### src/rtl/dmem_dma_copy.sv
// dmem_dma_copy
// Bus initiator that copies a block of 16-bit words from a source byte
// address to a destination byte address over the data-memory/IO bus. Each
// word takes one read cycle followed by one write cycle. The IO responder
// on the same bus also makes the switches (0xfff0) and the display (0xfffa)
// reachable as ordinary source/destination addresses.
//
// Optional feature: define DMA_FILL_EN to add the fill/fill_value ports.
// When fill is high at the accepting edge, fill_value is written to every
// destination word and no reads are issued.
//
// Ports:
//   clock       in   system clock, rising edge
//   reset       in   synchronous active-high reset
//   start       in   transfer request, only acted on while idle
//   src_addr    in   source byte address (bit 0 ignored)
//   dst_addr    in   destination byte address (bit 0 ignored)
//   count       in   number of words to copy (0 completes immediately)
//   fill        in   (DMA_FILL_EN only) select fill instead of copy
//   fill_value  in   (DMA_FILL_EN only) word written in fill mode
//   mem_rdata   in   combinational read data from memory/IO
//   mem_addr    out  bus address
//   mem_wdata   out  bus write data
//   mem_read    out  read enable
//   mem_write   out  write enable
//   busy        out  high while reading or writing
//   done        out  single-cycle completion pulse
module dmem_dma_copy #(
  parameter int CNT_W     = 8,
  parameter int ADDR_STEP = 2
) (
  input  logic             clock,
  input  logic             reset,
  input  logic             start,
  input  logic [15:0]      src_addr,
  input  logic [15:0]      dst_addr,
  input  logic [CNT_W-1:0] count,
`ifdef DMA_FILL_EN
  input  logic             fill,
  input  logic [15:0]      fill_value,
`endif
  input  logic [15:0]      mem_rdata,
  output logic [15:0]      mem_addr,
  output logic [15:0]      mem_wdata,
  output logic             mem_read,
  output logic             mem_write,
  output logic             busy,
  output logic             done
);

  typedef enum logic [1:0] {
    IDLE,
    RD,
    WR,
    DONE
  } state_t;

  localparam logic [15:0] STEP = 16'(ADDR_STEP);

  state_t           state_q, state_d;
  logic [15:0]      srcPtr_q, srcPtr_d;
  logic [15:0]      dstPtr_q, dstPtr_d;
  logic [15:0]      buffer_q, buffer_d;
  logic [CNT_W-1:0] remaining_q, remaining_d;
  logic             fillMode_q, fillMode_d;

  logic             fillReq;
  logic [15:0]      fillValue;

`ifdef DMA_FILL_EN
  assign fillReq   = fill;
  assign fillValue = fill_value;
`else
  assign fillReq   = 1'b0;
  assign fillValue = 16'h0000;
`endif

  // State and datapath registers; reset returns everything to an idle,
  // empty engine so an aborted transfer leaves no trace.
  always_ff @(posedge clock) begin
    if (reset) begin
      state_q     <= IDLE;
      srcPtr_q    <= 16'h0000;
      dstPtr_q    <= 16'h0000;
      buffer_q    <= 16'h0000;
      remaining_q <= '0;
      fillMode_q  <= 1'b0;
    end else begin
      state_q     <= state_d;
      srcPtr_q    <= srcPtr_d;
      dstPtr_q    <= dstPtr_d;
      buffer_q    <= buffer_d;
      remaining_q <= remaining_d;
      fillMode_q  <= fillMode_d;
    end
  end

  // Next-state logic. Request inputs are only looked at in IDLE, so later
  // changes to them cannot disturb a transfer in flight. Addresses are
  // forced word-aligned at acceptance; pointer adds wrap modulo 2^16.
  always_comb begin
    state_d     = state_q;
    srcPtr_d    = srcPtr_q;
    dstPtr_d    = dstPtr_q;
    buffer_d    = buffer_q;
    remaining_d = remaining_q;
    fillMode_d  = fillMode_q;
    case (state_q)
      IDLE: begin
        if (start) begin
          if (count == '0) begin
            state_d = DONE;
          end else begin
            srcPtr_d    = src_addr & 16'hFFFE;
            dstPtr_d    = dst_addr & 16'hFFFE;
            remaining_d = count;
            fillMode_d  = fillReq;
            if (fillReq) begin
              buffer_d = fillValue;
              state_d  = WR;
            end else begin
              state_d = RD;
            end
          end
        end
      end
      RD: begin
        buffer_d = mem_rdata;
        srcPtr_d = srcPtr_q + STEP;
        state_d  = WR;
      end
      WR: begin
        dstPtr_d    = dstPtr_q + STEP;
        remaining_d = remaining_q - CNT_W'(1);
        if (remaining_q == CNT_W'(1)) begin
          state_d = DONE;
        end else if (fillMode_q) begin
          state_d = WR;
        end else begin
          state_d = RD;
        end
      end
      DONE: begin
        state_d = IDLE;
      end
      default: begin
        state_d = IDLE;
      end
    endcase
  end

  // Bus outputs come from registered state only. They are forced to zero
  // while reset is high so an abort in WR cannot complete that write.
  always_comb begin
    mem_addr  = 16'h0000;
    mem_wdata = 16'h0000;
    mem_read  = 1'b0;
    mem_write = 1'b0;
    busy      = 1'b0;
    done      = 1'b0;
    if (!reset) begin
      case (state_q)
        RD: begin
          mem_addr = srcPtr_q;
          mem_read = 1'b1;
          busy     = 1'b1;
        end
        WR: begin
          mem_addr  = dstPtr_q;
          mem_wdata = buffer_q;
          mem_write = 1'b1;
          busy      = 1'b1;
        end
        DONE: begin
          done = 1'b1;
        end
        default: begin
          mem_addr = 16'h0000;
        end
      endcase
    end
  end

endmodule

### config.mk
export PLATFORM = ihp-sg13g2
export DESIGN_NAME = dmem_dma_copy
export DESIGN_NICKNAME = d
export VERILOG_FILES = /design/src/rtl/dmem_dma_copy.sv
export SDC_FILE = /design/constraint.sdc
export NUM_CORES = 1
export LEC_CHECK = 0
export ABC_AREA = 1
export BUFFER_PORTS_ARGS = -buffer_cell sg13g2_buf_2
export CELL_PAD_IN_SITES_DETAIL_PLACEMENT = 2
export CELL_PAD_IN_SITES_GLOBAL_PLACEMENT = 2
export CORE_UTILIZATION = 35
export CTS_CLUSTER_DIAMETER = 50
export DETAILED_ROUTE_END_ITERATION = 10
export PLACE_DENSITY_LB_ADDON = 0.1
export SYNTH_ARGS = -nofsm -noshare
export SYNTH_HDL_FRONTEND = slang
export SYNTH_SLANG_ARGS = --single-unit
### constraint.sdc
create_clock -name clock -period 3.8 [get_ports clock]
set_clock_uncertainty 0.05 [all_clocks]
set_input_delay 0.76 -clock clock [delete_from_list [all_inputs] [get_ports clock]]
set_output_delay 0.76 -clock clock [all_outputs]
set_load 0.02 [all_outputs]
# Yosys cells after proc, flatten, opt, wreduce, memory -nomap -nowiden

Cells that the tools add are included.

Flip-flop bits (word level): 58
Input port bits: 59
Output and inout port bits: 36
Word-level logic and storage cells: 46

Eq/ne operators: 6
Reduce and logical (&&, ||, !) cells: 7
$add $sub $neg: 3
Mux-type cells: 25

Operators by type and width:

| cell                                             | count |
|---|---|
| two-way mux 16 bit                               | 7 |
| case mux 16 bit (2 select lines)                 | 3 |
| adder 16 x 2 -> 16 bit, second input constant    | 2 |
| two-way mux 8 bit                                | 2 |
| case mux 8 bit (2 select lines)                  | 1 |
| == test 8 x 1 -> 1 bit, second input constant    | 1 |
| logical NOT 8 bit                                | 1 |
| two-way mux 1 bit                                | 8 |
| case mux 2 bit (4 select lines)                  | 1 |
| subtractor 8 x 1 -> 8 bit, second input constant | 1 |
| two-way mux 2 bit                                | 3 |
| AND reduction 3 bit                              | 2 |
| == test 2 bit, second input constant             | 2 |
| != test 2 bit, second input constant             | 2 |
| nonzero test 2 bit                               | 2 |
| == test 2 x 1 -> 1 bit, second input constant    | 1 |
| logical NOT 2 bit                                | 1 |
| OR reduction 2 bit                               | 1 |

# Depth between registers and ports, before layout

Gate-level depths: netlist (run 1).

Word-level depth: 4
Gate-level depth with buffers: 11
Mapped depth without buffers: 11

# Worst setup path after synthesis (run 1)

Ideal clock, no wire load.

Path kind: input to output
From: input port reset
To: output port mem_wdata[10]
Required time: 2990 ps
Slack: 1398 ps
Data arrival time: 1592 ps
Stages on the path: 6
Path buffers: 3
Cell sequence: buf_1 -> nor2_1 -> inv_1 -> buf_1 -> buf_1 -> nor2b_1

Cells in the longest elaborated chain, start to end: 1

Ends and longest elaborated chain:

| item               | RTL line | RTL |
|---|---|---|
| start: declaration | 33       | `input logic reset,` |
| two-way mux 16 bit | 161      | `if (!reset) begin` |
| end: declaration   | 44       | `output logic [15:0] mem_wdata,` |

Every way passes these cells.

# Worst setup path after layout (run 1)

From: register state_q[0]
To: output port mem_addr[5]

Cells in the longest elaborated chain, start to end: 3
Elaborated cells between the ends (all ways): 4
Those cells by class: eq/ne: 2; mux: 2

Ends and longest elaborated chain:

| item                                                    | RTL line | RTL |
|---|---|---|
| start: declaration                                      | 60       | `state_t state_q, state_d;` |
| start signal: assignment                                | 89       | `state_q <= state_d;` |
| == test 2 bit or == test 2 x 1 -> 1 bit (tied branches) | 162      | `case (state_q)` |
| case mux 16 bit (2 select lines) (*)                    | 162      |  |
| two-way mux 16 bit (*)                                  | 161      |  |
| end: declaration                                        | 43       | `output logic [15:0] mem_addr,` |

Every way passes the cells marked *; elsewhere a longest branch is shown, timed or not.

==> impl_metrics.toml, run 1 <==
[cells_and_area]
nets = 695
areaGrowthSynthToFinish_pct = 22.4
final_cell_mix = "buf_2 (91), inv_1 (72), o21ai_1 (69)"
n_fill_cell = 1237
antenna_cells = 0
post-route-util_pct = 44.5
drive_gt1_share_pct = 17.2
fin_cells = 634
final_common_cell = "buf_2"

[floorplanning]
fp.dieH_um = 168
io_pins = 95
std_cell_rows = 34
fp.dieW_um = 168
start_util_pct = 36.4
tap_cells = 0
fp.coreArea_um2 = 17000
die_area_um2 = 28200

[setup_path]
worst-path-max-fanout = 8
crit_path_end_kind = "output pin"
worstPathArrival_ps = 1740
crit_path_start_kind = "flip-flop"
worst_ep_required_time_ps = 2990
path_class = "flip-flop to output pin"

[timing]
drv_slew = 0
tightest_slew_ps = 379
timing.fmax_mhz = 392
setup_tns_ps = 0
period_needed_ps = 2550
relSlewSlack_pct = 84.9
rsz0062_at_grt = "false"
drv_fanout = 0
hold_violations = 0
setup_viol = 0
post-route-period-util_pct = 67.2

[global_route]
track_usage_pct = 8.02
grt_max_degree = 9
grt_pass1_wl_um = 25800
grt_pass1_vias = 3921
antenna_found_initial = 0
overflow = 0

[power_and_ir_drop]
total_power_mw = 1.34
net-switching-power_mw = 0.297
sw_frac_of_total_pct = 22.2
powerDensity_nw_per_um2 = 176
pwr-share-seq_pct = 67.6
leakage_nw = 593
irDropWorstVdd_v = 0.00226
power_frac_comb_pct = 15.5
p_clk_share_pct = 16.9
p_int_mw = 1.04

[synth]
synthFlopType = "dfrbpq_1"
syn_inst = 468
yosysUniqueCellTypes = 24
synth_area_um2 = 6190
ys_seq_area_share_pct = 44.3
ys_ff_latch = 56
yosys_warnings = 1
avgSynthCellArea_um2 = 13.2

[clock_tree]
cts_tree = "built"
clk_latency_ps = 240
post-cts-setup-buffers = 0
clk_path_buf_depth = 2
cts_sinks = 56
clk_pin_slew_ps = 50
holdBufCountCts = 0
cts_buffers = 9
htree_levels = 3
cts-resized-gates = 0
ctsRootBufferMaster = "buf_4"

[drt]
drtPass1Iterations = 4
routedWlPerCell_um = 25.7
drt-metal2-wl_um = 9290
wl_um = 16300
wl_metal4_um = 188
antenna_left = 0
drt-initial-drc-count = 137
dr_wl_metal3_um = 6820
via_count = 3453
drc = 0
avgViaCountPerCell = 5.45

[place]
port_buffers = 91
hpwl_um = 13500
place.gp.congestion = 0.494
dpl.cell_count = 625

[min_path]
hp-class = "flip-flop to flip-flop"

[outcome]
status = "finished clean"

[job]
cap_violations = 0
-- stage by stage --
| stage | cell area, µm² | hold slack, ps | setup slack (ps) |
|---|---|---|---|
| 2_1_floorplan | 6590 | 239 | 1400 |
| 3_3_place_gp | 7450 | 258 | 1270 |
| 3_5_place_dp | 7450 | 270 | 1210 |
| 4_1_cts | 7580 | 288 | 1210 |
| 5_1_grt | 7580 | 304 | 1040 |
| 6_report | 7580 | 283 | 1250 |
-- state kept, by name (all words and copies together) (netlist names) --
name,cells
state_q,2
buffer_q,16
dstPtr_q,15
srcPtr_q,15
remaining_q,8
-- cells by family after synthesis --
group	synth area share, %
xor+xnor	0.234
compound gates	22.5
buf+inv	10.4
flops	44.3
other cells	0.234
simple gates	22.3
-- cell usage after synthesis, drive strengths merged, types with 10 or more instances --
cell	instances	share of area, %
o21ai	69	10
inv	73	6.4
nand2b	10	1.5
nor2b	23	3.4
a221oi	11	2.6
dfrbpq	56	44
nand2	66	7.9
nand3	17	2.5
a21oi	53	7.8
buf	27	4.0
nor2	31	3.6
nor3	13	2.6
-- power groups by stage --
| stage | Combinational, mW | Sequential [mW] | Clock [mW] |
|---|---|---|---|
| after floorplan | 0.140 | 0.903 | 0 |
| after global placement | 0.199 | 0.912 | 0 |
| after detailed placement | 0.207 | 0.915 | 0 |
| after CTS | 0.208 | 0.902 | 0.236 |
| after global routing | 0.238 | 0.907 | 0.256 |
| final | 0.207 | 0.902 | 0.225 |
-- worst max-delay path, stage by stage, from the launching register on --
cell      delay [ps]
dfrbpq_1         220
inv_1             70
nor2_1           290
inv_1            170
nor2_1           100
buf_1            200
buf_1            190
nand2_1           90
o21ai_1           50
buf_2            130
-- worst paths after layout --
path | startpoint | to | slack (ps) | cells after the start
setup reg to reg | srcPtr_q[2] | srcPtr_q[15] | 2070 | 11
hold / removal | dstPtr_q[4] | dstPtr_q[4] | 280 | 2
setup / recovery | state_q[0] | mem_addr[5] | 1250 | 9
hold reg to reg | dstPtr_q[4] | dstPtr_q[4] | 280 | 2
-- cell type report --
type / instances / area [µm²] / area share, %
multi-input combinational: 310 / 2790 / 36.8
sequential: 56 / 2740 / 36.2
timing repair buffer: 129 / 1100 / 14.5
tie: 57 / 414 / 5.46
inverter: 73 / 399 / 5.27
clock buffer: 9 / 131 / 1.72
-- layer usage --
layer / vias up / part of all wire, % / track usage [%]
Metal3: 34 / 42 / 11.8
Metal1: 1860 / - / -
Metal4: 0 / 1.2 / 0.210
Metal5: - / 0 / 0
Metal2: 1559 / 57 / 21.2
(Power assumes the default switching activity.)
==> run 2: changes to the inputs <==
--- a/config.mk
+++ b/config.mk
@@ -9,7 +9,7 @@
 export BUFFER_PORTS_ARGS = -buffer_cell sg13g2_buf_2
 export CELL_PAD_IN_SITES_DETAIL_PLACEMENT = 2
 export CELL_PAD_IN_SITES_GLOBAL_PLACEMENT = 2
-export CORE_UTILIZATION = 35
+export CORE_UTILIZATION = 30
 export CTS_CLUSTER_DIAMETER = 50
 export DETAILED_ROUTE_END_ITERATION = 10
 export PLACE_DENSITY_LB_ADDON = 0.1
==> constraint.sdc (replaced) <==
create_clock -name clock -period 2.2 [get_ports clock]
set_clock_uncertainty 0.05 [all_clocks]
set_input_delay 0.44 -clock clock [delete_from_list [all_inputs] [get_ports clock]]
set_output_delay 0.44 -clock clock [all_outputs]
set_load 0.02 [all_outputs]
==> run 2 against run 1 <==
Compared with the run above:
- core utilization is 6.1 points lower
- routed wire length increased by 1.9%
- global-route usage down 0.83 points
- largest cell class unchanged
- die area rose by 13%
- critical path type unchanged
==> impl_metrics.toml, run 2 (same netlist as run 1, synthesis figures left out) <==
[outcome]
status = "finished clean"

[cells_and_area]
fin_cells = 636
antenna_cells = 0
final_common_cell = "buf_2"
largest_reg_flops = 16
final_cell_mix = "buf_2 (92), inv_1 (72), o21ai_1 (69)"
largestRegisters = "buffer_q x16, dstPtr_q x15, srcPtr_q x15"
regMostFlops = "buffer_q"
n_fill_cell = 1466
areaGrowthSynthToFinish_pct = 24.0
drive_gt1_share_pct = 17.5
nets = 697
multi_input_area_um2 = 2800
seqCellArea_um2 = 2740

[clock_tree]
clk_latency_ps = 180
post-cts-setup-buffers = 0
htree_levels = 3
ctsRootBufferMaster = "buf_8"
cts_tree = "built"
clk_pin_slew_ps = 40
cts_sinks = 56
cts_buffers = 9
clk_path_buf_depth = 2

[min_path]
whs_path_depth = 2
hp-class = "flip-flop to flip-flop"
min_from = "srcPtr_q[10]"
holdPathEnd = "srcPtr_q[10]"

[timing]
setup_tns_ps = 0
drv_fanout = 0
hold_violations = 0
period_needed_ps = 1920
tightest_slew_ps = 263
rsz0062_at_grt = "false"
relSlewSlack_pct = 89.5
setup_viol = 0
whs_ps = 280
post-route-period-util_pct = 87.5
timing.fmax_mhz = 520
drv_slew = 0

[setup_path]
worst-path-max-fanout = 7
cp_slowest_cell = "dfrbpq_1"
reg2reg_slack_ps = 510
crit_family = "buffers and inverters"
timing.critical_path.buf_inv = 4
critPathMaxStageDelay_ps = 210
crit_top_cell = "inv_1"
crit_path_start_kind = "flip-flop"
rr_startpoint = "srcPtr_q[2]"
path_cells = "inv_1, nor2_1, inv_1, nor2_2, buf_1, nand2_1, o21ai_1, buf_2"
worst_ep_required_time_ps = 1710
crit_path_end_kind = "output pin"
r2r_end = "srcPtr_q[15]"
worstPathArrival_ps = 1430
path_class = "flip-flop to output pin"
ff2ff_path_depth = 11

[drt]
drc = 0
drt-metal2-wl_um = 9570
drt-initial-drc-count = 112
drtPass1Iterations = 4
routedWlPerCell_um = 26.1
via_count = 3456
avgViaCountPerCell = 5.43
dr_wl_metal3_um = 7000
antenna_left = 0
wl_metal4_um = 49
wl_um = 16600

[global_route]
grt_max_degree = 9
track_usage_pct = 7.19
grt_pass1_vias = 3848
antenna_found_initial = 0
grt_pass1_wl_um = 25900
overflow = 0

[place]
hpwl_um = 13700
place.gp.congestion = 0.500
dpl.cell_count = 627
port_buffers = 91

[floorplanning]
start_util_pct = 31.0
io_pins = 95
fp.dieH_um = 179
fp.dieW_um = 179
die_area_um2 = 31900
std_cell_rows = 37
fp.coreArea_um2 = 20000
tap_cells = 0

[job]
cap_violations = 0

[power_and_ir_drop]
powerDensity_nw_per_um2 = 325
irDropWorstVdd_v = 0.00735
leakage_nw = 772
==> run 2: cell types whose count changed in the layout (fill, tap and decap cells not counted), sizes merged <==
cell	before	now
buf	138	140
==> run 2: worst max path at each step <==
stage / depth (start not counted) / start / end / slack, ps
6_report: 8 / state_q[0] / mem_addr[9] / 280
5_1_grt: 8 / state_q[0] / mem_addr[9] / 30
4_1_cts: 8 / state_q[0] / mem_addr[9] / 150
3_5_place_dp: 7 / reset / mem_wdata[2] / 350
3_3_place_gp: 7 / reset / mem_wdata[11] / 380
2_1_floorplan: 8 / state_q[1] / mem_wdata[10] / 400
==> run 2: area by class of cell <==
type / instances / area share [%]
tie cells: 57 / 5.38
clock buffers: 9 / 2.76
repair buffers: 131 / 14.5
inverters: 73 / 5.20
multi-input cells: 310 / 36.4
flip-flops and latches: 56 / 35.7
==> run 2: through the flow <==
stage	setup WS (ps)	utilization, %	power [mW]	instance area, µm²
5_1_grt	34.6	38.4	2.61	7680
3_3_place_gp	375	37.3	1.92	7470
4_1_cts	146	38.4	2.52	7680
6_report	275	38.4	2.50	7680
2_1_floorplan	401	-	1.80	6590
3_5_place_dp	352	37.3	1.94	7470
==> run 2: worst min-delay path, delay by kind of cell, from the launching register on <==
family / cells / cell delay [ps]
buffers and inverters: 1 / 40
AO/OA/AOI/OAI: 1 / 60
flip-flops: 1 / 190
==> run 2: report_power, final <==
part	switching [mW]	internal (mW)	total [mW]
Combinational	0.222	0.137	0.359
Sequential	0.0520	1.51	1.56
Clock	0.270	0.302	0.573
==> run 2: repair_timing <==
| action | 4_1_cts | 5_1_grt |
|---|---|---|
| endpoints found under the setup margin | 0 | 8 |
| hold buffers | 0 | 0 |
| gates resized for setup | 0 | 1 |
==> run 2: metal layers <==
metal | vias to the layer above | track usage [%] | part of all wire, %
Metal2 | 1575 | 18.7 | 58
Metal5 | - | 0 | 0
Metal4 | 0 | 0 | 0.29
Metal1 | 1863 | - | -
Metal3 | 18 | 10.9 | 42
==> run 3: changes to the inputs <==
--- a/config.mk
+++ b/config.mk
@@ -5,13 +5,13 @@
 export SDC_FILE = /design/constraint.sdc
 export NUM_CORES = 1
 export LEC_CHECK = 0
-export ABC_AREA = 1
 export BUFFER_PORTS_ARGS = -buffer_cell sg13g2_buf_2
 export CELL_PAD_IN_SITES_DETAIL_PLACEMENT = 2
 export CELL_PAD_IN_SITES_GLOBAL_PLACEMENT = 2
-export CORE_UTILIZATION = 30
+export CORE_UTILIZATION = 31
 export CTS_CLUSTER_DIAMETER = 50
 export DETAILED_ROUTE_END_ITERATION = 10
+export GPL_TIMING_DRIVEN = 1
 export PLACE_DENSITY_LB_ADDON = 0.1
 export SYNTH_ARGS = -nofsm -noshare
 export SYNTH_HDL_FRONTEND = slang
==> run 3 against run 2 <==
Compared with the run above:
- sequential power about the same
- final cell count increased by 1.7%
- worst hold slack got worse by 34 ps
- largest cell class unchanged
- largest power group unchanged
- synthesized cell count increased by 5.8%
==> impl_metrics.toml, run 3 <==
[place]
hpwl_um = 14500
port_buffers = 91
place.gp.congestion = 0.509
dp_slack_ps = 306

[timing]
drv_fanout = 0
period_needed_ps = 1940
hold_violations = 0
setup_viol = 0
layout_setup_ws_ps = 259
setup_tns_ps = 0
relSlewSlack_pct = 85.4
whs_ps = 246
rsz0062_at_grt = "false"
timing.fmax_mhz = 515
drv_slew = 0
tightest_slew_ps = 367
post-route-period-util_pct = 88.2

[cells_and_area]
largest_reg_flops = 16
largestRegisters = "buffer_q x16, dstPtr_q x15, srcPtr_q x15"
n_fill_cell = 1550
areaGrowthSynthToFinish_pct = 17.4
seqCellArea_um2 = 2740
nets = 708
post-route-util_pct = 37.8
antenna_cells = 0
drive_gt1_share_pct = 16.8
regMostFlops = "buffer_q"
final_cell_mix = "buf_2 (93), a21oi_1 (69), dfrbpq_1 (56), tiehi (56), o21ai_1 (55)"
final_common_cell = "buf_2"
multi_input_area_um2 = 3340

[floorplanning]
start_util_pct = 32.2
std_cell_rows = 38
fp.dieW_um = 183
fp.coreArea_um2 = 21200
die_area_um2 = 33700
fp.dieH_um = 183
io_pins = 95
tap_cells = 0

[drt]
drc = 0
wl_um = 18000
routedWlPerCell_um = 27.8
avgViaCountPerCell = 5.77
drtPass1Iterations = 4
via_count = 3731
antenna_left = 0
drt-initial-drc-count = 168

[power_and_ir_drop]
irDropWorstVdd_v = 0.00490
powerDensity_nw_per_um2 = 298
leakage_nw = 828
total_power_mw = 2.40

[clock_tree]
cts_sinks = 56
clk_pin_slew_ps = 30
holdBufCountCts = 0
cts_buffers = 9
ctsRootBufferMaster = "buf_8"
clk_latency_ps = 180
post-cts-setup-buffers = 0
cts_tree = "built"
htree_levels = 3
clk_path_buf_depth = 2

[global_route]
antenna_found_initial = 0
grt_pass1_vias = 4143
grt_pass1_wl_um = 28300
grt_max_degree = 9
overflow = 0
track_usage_pct = 7.31

[synth]
ys_top_cells_by_area = "dfrbpq_1 (40%), a21oi_1 (9.2%), o21ai_1 (7.3%)"
yosys.area.top_type_share_pct = 40.2
synthTopCellsByCount = "a21oi_1 (69), dfrbpq_1 (56), o21ai_1 (55)"
avgSynthCellArea_um2 = 13.8
ys_seq_area_share_pct = 40.2
yosysUniqueCellTypes = 34
synthFlopType = "dfrbpq_1"
ys_ff_latch = 56
synth_area_um2 = 6830
yosysMostFrequentCell = "a21oi_1"
yosys_warnings = 1
yosysTopAreaCell = "dfrbpq_1"
syn_inst = 495

[setup_path]
ff2ff_path_depth = 8
cp-startpoint = "state_q[0]"
worst-path-max-fanout = 8
path_class = "flip-flop to output pin"
crit_path_end_kind = "output pin"
reg2reg_slack_ps = 450
worst_ep_required_time_ps = 1710
crit_path_start_kind = "flip-flop"
crit_end = "mem_addr[8]"
worstPathArrival_ps = 1450
r2r_end = "srcPtr_q[9]"
rr_startpoint = "state_q[0]"

[min_path]
min_from = "buffer_q[10]"
hp-class = "flip-flop to flip-flop"

[outcome]
status = "finished clean"

[job]
cap_violations = 0
## run 3: cell type report
| cell class | instances | area share (%) |
|---|---|---|
| multi-input cells | 361 | 41.7 |
| flip-flops and latches | 56 | 34.2 |
| clock buffers | 9 | 2.65 |
| repair buffers | 138 | 14.6 |
| inverters | 26 | 1.76 |
| tie cells | 57 | 5.15 |
## run 3: per-layer routing
layer   share of wire, %  wire length, µm  track usage [%]  up-vias
Metal1                 -                -                -     1993
Metal2                54             9710             18.4     1707
Metal3                45             8080             11.5       31
Metal4               1.1              189                0        0
Metal5                 0                0                0        -
## run 3: where the power goes
group          switching [mW]  total (mW)  internal [mW]
clock                   0.268       0.570          0.302
sequential             0.0547        1.53           1.47
combinational           0.181       0.298          0.118
total                   0.503        2.40           1.89
## run 3: cell families (layout without fill, tap and decap cells)
family,count (synthesis),after routing,synth area share [%]
simple gates,197,197,25.4
compound gates,163,163,23.1
mux,1,1,0.266
buf+inv,76,173,10.8
flops,56,56,40.2
other cells,2,57,0.212
## run 3: per-stage QoR
step / cells / cell area, µm²
5_1_grt: 647 / 8030
4_1_cts: 647 / 8020
6_report: 647 / 8030
3_3_place_gp: 638 / 7810
3_5_place_dp: 638 / 7810
2_1_floorplan: 550 / 7230
## run 3: timing repair
item | 4_1_cts | 5_1_grt
resized for setup | 0 | 1
hold endpoints to repair | 0 | 0
setup endpoints to repair | 0 | 15
## run 3: how the worst min path moves through the flow
stage                    to  slack, ps  cells after the start
2_1_floorplan   buffer_q[0]        230                      2
3_3_place_gp     state_q[0]        230                      1
3_5_place_dp   buffer_q[10]        240                      2
4_1_cts        buffer_q[10]        250                      2
5_1_grt        buffer_q[10]        260                      2
6_report       buffer_q[10]        250                      2
## run 3: worst max-delay path, cell delays in order, from the launching register on
cell      delay, ps
dfrbpq_1        200
buf_1           120
nand2b_2        200
nor2_1          120
buf_1           170
buf_1           200
a22oi_1          90
inv_1            60
buf_2           110
